--- config.mk ---
export PLATFORM = ihp-sg13g2
export DESIGN_NAME = power_monitor_scan
export DESIGN_NICKNAME = d
export VERILOG_FILES = /design/src/rtl/power_monitor_scan.sv
export SDC_FILE = /design/constraint.sdc
export NUM_CORES = 1
export LEC_CHECK = 0
export ABC_AREA = 0
export BUFFER_PORTS_ARGS = -buffer_cell sg13g2_buf_2
export CAP_MARGIN = 5
export CORE_MARGIN = 22
export CORE_UTILIZATION = 61
export DETAILED_ROUTE_END_ITERATION = 8
export PLACE_DENSITY = 0.93
export SLEW_MARGIN = 20
export SYNTH_ARGS = -nofsm -noshare
export SYNTH_HDL_FRONTEND = slang
export SYNTH_SLANG_ARGS = --single-unit
--- constraint.sdc ---
create_clock -name clock -period 3.25 [get_ports clock]
set_input_delay 0.4875 -clock clock [delete_from_list [all_inputs] [get_ports clock]]
set_output_delay 0.4875 -clock clock [all_outputs]
set_load 0.005 [all_outputs]
--- src/rtl/power_monitor_scan.sv ---
// rtl/power_monitor_scan.sv - window-comparator power monitor with debounced pgood/fault and scan tracking
//
// Purpose:
//   Classifies tagged ADC samples against per-channel UV/OV thresholds and
//   derived warn bands. Each channel is debounced into pgood/fault flags.
//   A scan mask produces a one-cycle end-of-scan pulse once every converter
//   has been sampled.
//   Build option PMON_FAULT_LATCH_EN: per-channel faults are sticky until
//   fault_clr. Without it, a channel's fault clears when the channel
//   re-debounces good.
// Ports:
//   clock, reset_n        clock and synchronous active-low reset
//   enable                0 idles the monitor and clears counters, mask and pgood
//   sample_valid/chan/data tagged ADC sample
//   cfg_we/sel/chan/wdata threshold write (sel 0: UV, sel 1: OV)
//   fault_clr             clears the captured fault channel (and sticky faults)
//   fault, fault_chan     any channel faulted / first faulted channel since clear
//   warn                  any channel's last sample in its warn band
//   eoc                   one-cycle pulse when all channels have been seen
//   pgood_bus             AND of all channels in bit 0, or the per-channel bus
module power_monitor_scan #(
  parameter int NUM_CONVERTERS = 8,
  parameter int DATA_WIDTH     = 12,
  parameter int DEBOUNCE       = 4,
  parameter int WARN_MARGIN    = 16,
  parameter int PGOOD_MODE     = 0
) (
  input  logic                  clock,
  input  logic                  reset_n,
  input  logic                  enable,
  input  logic                  sample_valid,
  input  logic [4:0]            sample_chan,
  input  logic [DATA_WIDTH-1:0] sample_data,
  input  logic                  cfg_we,
  input  logic                  cfg_sel,
  input  logic [4:0]            cfg_chan,
  input  logic [DATA_WIDTH-1:0] cfg_wdata,
  input  logic                  fault_clr,
  output logic                  fault,
  output logic [4:0]            fault_chan,
  output logic                  warn,
  output logic                  eoc,
  output logic [31:0]           pgood_bus
);
  localparam int CW  = (NUM_CONVERTERS > 1) ? $clog2(NUM_CONVERTERS) : 1;
  localparam int DW1 = DATA_WIDTH + 1;
  localparam int DW2 = DATA_WIDTH + 2;
  localparam logic [3:0] DEB  = 4'(DEBOUNCE);
  localparam logic [5:0] NUM6 = 6'(NUM_CONVERTERS);

  typedef enum logic {IDLE, SCAN} state_t;
  state_t state;

  logic [DATA_WIDTH-1:0]     uv_thr   [NUM_CONVERTERS];
  logic [DATA_WIDTH-1:0]     ov_thr   [NUM_CONVERTERS];
  logic [3:0]                good_cnt [NUM_CONVERTERS];
  logic [3:0]                bad_cnt  [NUM_CONVERTERS];
  logic [NUM_CONVERTERS-1:0] seen;
  logic [NUM_CONVERTERS-1:0] pgood;
  logic [NUM_CONVERTERS-1:0] flt;
  logic [NUM_CONVERTERS-1:0] wrn;
  logic                      fc_held;

  logic [CW-1:0]             s_idx;
  logic [CW-1:0]             c_idx;
  logic                      chan_ok;
  logic                      cfg_ok;
  logic [DATA_WIDTH-1:0]     uv_c;
  logic [DATA_WIDTH-1:0]     ov_c;
  logic [DW2-1:0]            uv_sum;
  logic [DW1-1:0]            uv_band;
  logic [DW1-1:0]            ov_band;
  logic [DW1-1:0]            s_ext;
  logic                      is_fault;
  logic                      is_warn;
  logic [3:0]                good_nxt;
  logic [3:0]                bad_nxt;
  logic [NUM_CONVERTERS-1:0] seen_nxt;
  logic [NUM_CONVERTERS-1:0] flt_base;
  logic                      fc_held_base;
  logic [4:0]                fault_chan_base;

  assign s_idx   = sample_chan[CW-1:0];
  assign c_idx   = cfg_chan[CW-1:0];
  assign chan_ok = ({1'b0, sample_chan} < NUM6);
  assign cfg_ok  = ({1'b0, cfg_chan} < NUM6);
  assign uv_c    = uv_thr[s_idx];
  assign ov_c    = ov_thr[s_idx];

  // Warn band edges are computed one bit wider than the data so that the
  // UV side cannot wrap and the OV side floors at zero.
  assign uv_sum   = DW2'(uv_c) + DW2'(WARN_MARGIN);
  assign uv_band  = uv_sum[DW1] ? {DW1{1'b1}} : uv_sum[DW1-1:0];
  assign ov_band  = (DW1'(ov_c) < DW1'(WARN_MARGIN)) ? '0 : DW1'(ov_c) - DW1'(WARN_MARGIN);
  assign s_ext    = DW1'(sample_data);
  assign is_fault = (sample_data < uv_c) || (sample_data > ov_c);
  assign is_warn  = !is_fault && ((s_ext < uv_band) || (s_ext > ov_band));

  assign good_nxt = is_fault ? 4'd0 :
                    ((good_cnt[s_idx] >= DEB) ? DEB : good_cnt[s_idx] + 4'd1);
  assign bad_nxt  = !is_fault ? 4'd0 :
                    ((bad_cnt[s_idx] >= DEB) ? DEB : bad_cnt[s_idx] + 4'd1);
  assign seen_nxt = seen | (NUM_CONVERTERS'(1) << s_idx);

  // State as seen after fault_clr; a fault raised at the same edge is
  // applied on top of this, so the new fault wins over the clear.
`ifdef PMON_FAULT_LATCH_EN
  assign flt_base = fault_clr ? '0 : flt;
`else
  assign flt_base = flt;
`endif
  assign fc_held_base    = fault_clr ? 1'b0 : fc_held;
  assign fault_chan_base = fault_clr ? 5'd0 : fault_chan;

  always_ff @(posedge clock) begin
    if (!reset_n) begin
      state      <= IDLE;
      seen       <= '0;
      pgood      <= '0;
      flt        <= '0;
      wrn        <= '0;
      fc_held    <= 1'b0;
      fault_chan <= 5'd0;
      eoc        <= 1'b0;
      for (int i = 0; i < NUM_CONVERTERS; i++) begin
        uv_thr[i]   <= '0;
        ov_thr[i]   <= '1;
        good_cnt[i] <= 4'd0;
        bad_cnt[i]  <= 4'd0;
      end
    end else begin
      eoc        <= 1'b0;
      flt        <= flt_base;
      fc_held    <= fc_held_base;
      fault_chan <= fault_chan_base;

      // Threshold writes land at this edge; a sample this cycle still
      // classified against the old value above.
      if (cfg_we && cfg_ok) begin
        if (cfg_sel) ov_thr[c_idx] <= cfg_wdata;
        else         uv_thr[c_idx] <= cfg_wdata;
      end

      case (state)
        IDLE: begin
          if (enable) state <= SCAN;
        end
        SCAN: begin
          if (!enable) begin
            state <= IDLE;
            seen  <= '0;
            pgood <= '0;
            wrn   <= '0;
            for (int i = 0; i < NUM_CONVERTERS; i++) begin
              good_cnt[i] <= 4'd0;
              bad_cnt[i]  <= 4'd0;
            end
          end else if (sample_valid && chan_ok) begin
            good_cnt[s_idx] <= good_nxt;
            bad_cnt[s_idx]  <= bad_nxt;
            wrn[s_idx]      <= is_warn;
            if (!is_fault && good_nxt == DEB) begin
`ifdef PMON_FAULT_LATCH_EN
              // A sticky fault holds pgood low until it has been cleared.
              if (!flt_base[s_idx]) pgood[s_idx] <= 1'b1;
`else
              pgood[s_idx] <= 1'b1;
              flt[s_idx]   <= 1'b0;
`endif
            end
            if (is_fault && bad_nxt == DEB) begin
              pgood[s_idx] <= 1'b0;
              flt[s_idx]   <= 1'b1;
              if (!fc_held_base) begin
                fault_chan <= sample_chan;
                fc_held    <= 1'b1;
              end
            end
            if (&seen_nxt) begin
              eoc  <= 1'b1;
              seen <= '0;
            end else begin
              seen <= seen_nxt;
            end
          end
        end
        default: state <= IDLE;
      endcase
    end
  end

  assign fault = |flt;
  assign warn  = |wrn;

  generate
    if (PGOOD_MODE == 0) begin : g_pgood_and
      assign pgood_bus = {31'b0, &pgood};
    end else begin : g_pgood_bus
      assign pgood_bus = 32'(pgood);
    end
  endgenerate
endmodule

==> results of run 1 <==
[how the worst min path moves through the flow]
stage,start,endpoint,cells past startpoint
3_5_place_dp,fault_chan[4],fault_chan[4],2
2_1_floorplan,pgood[3],pgood[3],2
3_3_place_gp,fault_chan[4],fault_chan[4],2
5_1_grt,pgood[7],pgood[7],2
4_1_cts,pgood[3],pgood[3],2
6_report,pgood[6],pgood[6],2
[per-stage QoR]
step / hold WS (ns) / cells
6_report: 0.283 / 2113
5_1_grt: 0.299 / 2113
4_1_cts: 0.286 / 2113
3_5_place_dp: 0.267 / 2064
3_3_place_gp: 0.268 / 2064
2_1_floorplan: 0.262 / 2016
[Yosys cell counts, types with 18 or more instances]
cell type,n
dfrbpq_1,280
nor2_1,223
o21ai_1,173
nand3_1,156
a21oi_1,150
buf_1,140
nand2_1,128
mux2_1,51
nor3_1,41
inv_1,38
mux4_1,36
and2_1,35
a21o_1,34
nand2b_1,26
nor2b_1,19
nand4_1,18
[cell families (layout without fill, tap and decap cells)]
logic type                count (synthesis)  after routing  share of synthesized area
AOI/OAI and AO/OA                       391            391                      0.135
xor gates and xnor gates                 10             10                    0.00516
buffers and inverters                   218            315                     0.0718
DFF                                     280            280                      0.487
muxes                                    88             88                     0.0823
other                                     2            311                   0.000516
and+or+nand+nor                         718            718                      0.218
[worst min-delay path: stages (launching register included)]
cell and delay, ns:
dfrbpq_1 0.18, a21oi_1 0.04, nor2b_1 0.03
[final cells by class]
type,instances,area share
repair buffers,225,0.0573
clock buffers,49,0.0624
inverters,41,0.00704
multi-input cells,1207,0.382
tie cells,311,0.0695
flip-flops and latches,280,0.422
[power breakdown]
| group | switching (mW) | total [mW] | internal, mW |
|---|---|---|---|
| Sequential | 0.00467 | 4.52 | 4.51 |
| Combinational | 0.252 | 0.391 | 0.139 |
| Clock | 1.03 | 3.02 | 1.98 |
| Total | 1.29 | 7.92 | 6.64 |
[registers in the layout, summed over array words and instances (netlist names)]
register	cells
good_cnt	24
eoc	1
bad_cnt	24
state	1
fault_chan	5
pgood	8
flt	8
ov_thr	96
fc_held	1
wrn	8
seen	8
uv_thr	96
[routing by layer]
metal / global-route usage / vias up / share of wire
Metal5: 0.00104 / - / 0.0055
Metal4: 0.0127 / 34 / 0.097
Metal3: 0.168 / 920 / 0.39
Metal2: 0.328 / 6559 / 0.51
Metal1: - / 6687 / -
==> impl_metrics.yaml, run 1 <==
cts:
  cts_tree: "built"
  holdBufCountCts: 0
  root_buffer: "buf_8"
  cts_made_buffers: 44
  clk_latency_ns: 0.31
  clock-sinks: 280
  postCtsSetupBuffers: 0
  cts_resized: 0
  clock_path_buffers: 3
  clkSlewWorstSetupHoldPaths_ns: 0.03
  htreeDepth: 3
route:
  first_pass_iters: 7
  dr_wl_metal3_um: 24500
  wl_metal4_um: 6060
  drc: 0
  dr_total_vias: 14200
  routedWlPerCell_um: 29.6
  via_per_inst: 6.72
  totalWireLength_um: 62500
  drtIter0Drc: 1246
  ant_nets: 0
  wl_metal2_um: 31600
layout:
  fillers: 1904
  drive_above_1_share: 0.0663
  fin_area_um2: 32500
  seq_area_um2: 13700
  antenna_cells: 0
  nets: 2151
  fin_util: 0.715
  final_cell_mix: "dfrbpq_1, tiehi, nor2_1, o21ai_1, buf_1"
  syn2layout_area_growth_pct: 15.4
  multiInputGateArea_um2: 12400
global_route:
  overflow: 0
  grt_pass1_wl_um: 96900
  grt_pass1_vias: 13800
  antenna_found_initial: 0
  grt_usage: 0.123
  grt_max_degree: 9
setup_path:
  cp.buffers_inverters: 4
  worstPathRequired_ns: 3.44
  rrSetupSlack_ns: 0.66
  startpoint_type: "input pin"
  cp_cell_sequence: "buf_2, buf_2, buf_2, buf_1, nor2_1, a22oi_1, nand4_1, a22oi_1, nand4_1, nand3_1, a221oi_1, a22oi_1, nand2_1, nor2_1, a21o_1"
  critPathCapture: "flt[7]"
  rr_startpoint: "ov_thr[4][7]"
  arrival_ns: 3.16
  cp-end-kind: "flip-flop"
  cp_num_cells: 15
  worst_path_largest_cell_delay_ns: 0.34
  cp-startpoint: "sample_chan[2]"
  timing.rr.end: "flt[7]"
  worst-setup-path-type: "in -> reg"
  ff2ff_path_depth: 12
  cp_top_family: "simple AND/OR/NAND/NOR gates"
  critPathSlowestCell: "a22oi_1"
  crit_fanout: 8
yosys:
  synth_top_area_cell: "dfrbpq_1"
  syn_area_per_cell_um2: 16.5
  synth_seq_cells: 280
  synth.area.top_cells: "dfrbpq_1, nor2_1, o21ai_1"
  synth_top_cell_area_share: 0.487
  synthesis.area_um2: 28200
  synth_cells: 1707
  yosysWarnings: 1
  ys.flop_type: "dfrbpq_1"
  seq_area_frac_synth: 0.487
  synthDistinctLibCells: 43
timing:
  drv_fanout: 0
  tightest_slew_ns: 0.461
  max_slew_margin: 0.816
  grt_setup_unrepaired: "false"
  finalSetupTns_ns: 0
  layout_min_cycle_time_ns: 2.97
  drv_slew: 0
  fin_ws_ns: 0.278
  skew_ns: 0.00560
  fin_crit_sh: 0.915
  setup_violations: 0
  max_freq_ghz: 0.336
  finalHoldViolations: 0
place:
  dpl_cell_area_um2: 30500
  io_buffers: 49
  dp_slack_ns: 0.0530
  gp_congestion: 0.529
  dpl.hpwl_um: 46100
floorplan:
  start_util: 0.620
  die_y_um: 259
  ios: 81
  rows: 56
  dieWidth_um: 259
  tapCellCount: 0
  core_um2: 45400
  die_area_um2: 67000
power_and_ir_drop:
  leakage_nw: 1030
  ir_drop_mv: 6.23
  total_power_mw: 7.92
  p_per_area_nw_per_um2: 244
hold_path:
  hold_class: "reg -> reg"
job:
  drv_cap: 0
outcome:
  status: "completed"
(Power assumes the default switching activity.)
==> inputs of run 2 (changes only) <==
BUFFER_PORTS_ARGS = unset   (was -buffer_cell sg13g2_buf_2)
DONT_BUFFER_PORTS = 1   (was unset)
PLACE_DENSITY = 0.92   (was 0.93)
==> run 2 against run 1 <==
  * Combinational power decreased by 29%
  * Clock power barely moved
  * Clock-buffer cell count unchanged
  * Power decreased by 1.2%
  * First-iteration DRC count is 11% lower
==> impl_metrics.yaml, run 2 (synthesis results as in run 1) <==
outcome:
  status: "completed"
timing:
  finalSetupTns_ns: 0
  drv_slew: 0
  layout_min_cycle_time_ns: 2.84
  tightest_slew_ns: 0.500
  max_slew_margin: 0.800
  grt_setup_unrepaired: "false"
  setup_violations: 0
  fin_crit_sh: 0.873
  finalHoldViolations: 0
  max_freq_ghz: 0.353
  fin_ws_ns: 0.414
  holdWs_ns: 0.245
  skew_ns: 0.0101
  drv_fanout: 0
cts:
  htreeDepth: 3
  cts_tree: "built"
  holdBufCountCts: 0
  cts_resized: 0
  cts_made_buffers: 44
  clkSlewWorstSetupHoldPaths_ns: 0.03
  root_buffer: "buf_8"
  clk_latency_ns: 0.31
  clock_path_buffers: 3
  postCtsSetupBuffers: 0
  clock-sinks: 280
global_route:
  grt_pass1_wl_um: 92700
  grt_max_degree: 119
  antenna_found_initial: 0
  overflow: 0
  grt_usage: 0.118
  grt_pass1_vias: 13000
floorplan:
  rows: 56
  die_y_um: 259
  start_util: 0.620
  dieWidth_um: 259
  die_area_um2: 67000
  tapCellCount: 0
  ios: 81
  core_um2: 45400
place:
  dp_slack_ns: 0.139
  dpl_cell_area_um2: 29400
  dpl.hpwl_um: 42000
  io_buffers: 0
  gp_congestion: 0.505
power_and_ir_drop:
  pwr-share-comb: 0.036
  p_int_mw: 6.60
  p_per_area_nw_per_um2: 249
  p_sw_frac: 0.156
  clkPwrFrac: 0.388
  leakage_nw: 1070
  p_sw_mw: 1.22
  ir_drop_mv: 4.29
  seqPwrFrac: 0.577
setup_path:
  cp-startpoint: "sample_chan[0]"
  critPathSlowestCell: "a22oi_1"
  rr_startpoint: "ov_thr[4][7]"
  startpoint_type: "input pin"
  worst-setup-path-type: "in -> reg"
  crit_fanout: 106
  cp_cell_sequence: "inv_2, buf_1, nor2_1, a221oi_1, a21o_1, nand4_1, nor4_1, a221oi_1, a22oi_1, nand2_1, nor2_1, a21o_1"
  worst_path_largest_cell_delay_ns: 0.40
  worstPathRequired_ns: 3.44
  arrival_ns: 3.02
  cp.buffers_inverters: 2
  cp-end-kind: "flip-flop"
  cp_top_family: "compound AO/OA/AOI/OAI gates"
route:
  via_per_inst: 6.72
  first_pass_iters: 5
  drc: 0
  dr_total_vias: 13400
  totalWireLength_um: 59400
  routedWlPerCell_um: 29.8
  ant_nets: 0
  drtIter0Drc: 1106
layout:
  reg_top3: "ov_thr x96, uv_thr x96"
  antenna_cells: 0
  fin_area_um2: 31400
  syn2layout_area_growth_pct: 11.6
  drive_above_1_share: 0.0366
  final_cell_mix: "dfrbpq_1, tiehi, nor2_1, o21ai_1, nand3_1"
  nets: 2035
job:
  drv_cap: 0
hold_path:
  hp-start: "fault_clr"
  hold_class: "in -> reg"
[run 2: cell count changes in the layout (fill, tap and decap cells not counted), sizes merged]
| cell | delta |
|---|---|
| buf | -116 |
[run 2: layout make-up]
class	count	area, µm²
Clock buffer	49	2030
Inverter	41	229
Sequential cell	280	13700
Multi-Input combinational cell	1207	12400
Tie cell	311	2260
Timing Repair Buffer	109	791
Fill cell	2023	14000
[run 2: final timing paths]
| kind | to | slack [ns] | cells after the start |
|---|---|---|---|
| max | flt[1] | 0.41 | 12 |
| min | fault_chan[4] | 0.24 | 1 |
| max reg2reg | flt[1] | 0.57 | 12 |
| min reg2reg | uv_thr[0][11] | 0.29 | 2 |
[run 2: power by group through the flow]
stage	registers (mW)	clock network (mW)	logic, mW
finish	4.52	3.03	0.278
global route	4.52	3.15	0.305
CTS	4.52	3.03	0.262
detailed placement	4.55	0	0.259
global placement	4.55	0	0.253
floorplan	4.55	0	0.293
[run 2: routing by layer]
metal / routed length [µm] / global-route usage
Metal5: 123 / 0
Metal2: 30500 / 0.310
Metal3: 24500 / 0.170
Metal4: 4330 / 0.00683
[run 2: through the flow]
| stage | power (mW) | cells | util |
|---|---|---|---|
| finish | 7.83 | 1997 | 0.692 |
| floorplan | 4.84 | 2016 | - |
| CTS | 7.81 | 1997 | 0.692 |
| detailed placement | 4.81 | 1948 | 0.647 |
| global placement | 4.80 | 1948 | 0.647 |
| global route | 7.97 | 1997 | 0.692 |
[run 2: worst reg2reg max path: stages (launching register included)]
cell and delay, ns:
dfrbpq_1 0.19, mux2_1 0.10, nor2_1 0.04, o21ai_1 0.32, buf_1 0.19, a21o_1 0.17
nand4_1 0.16, nor4_1 0.23, a221oi_1 0.19, a22oi_1 0.40, nand2_1 0.23, nor2_1 0.19
a21o_1 0.15
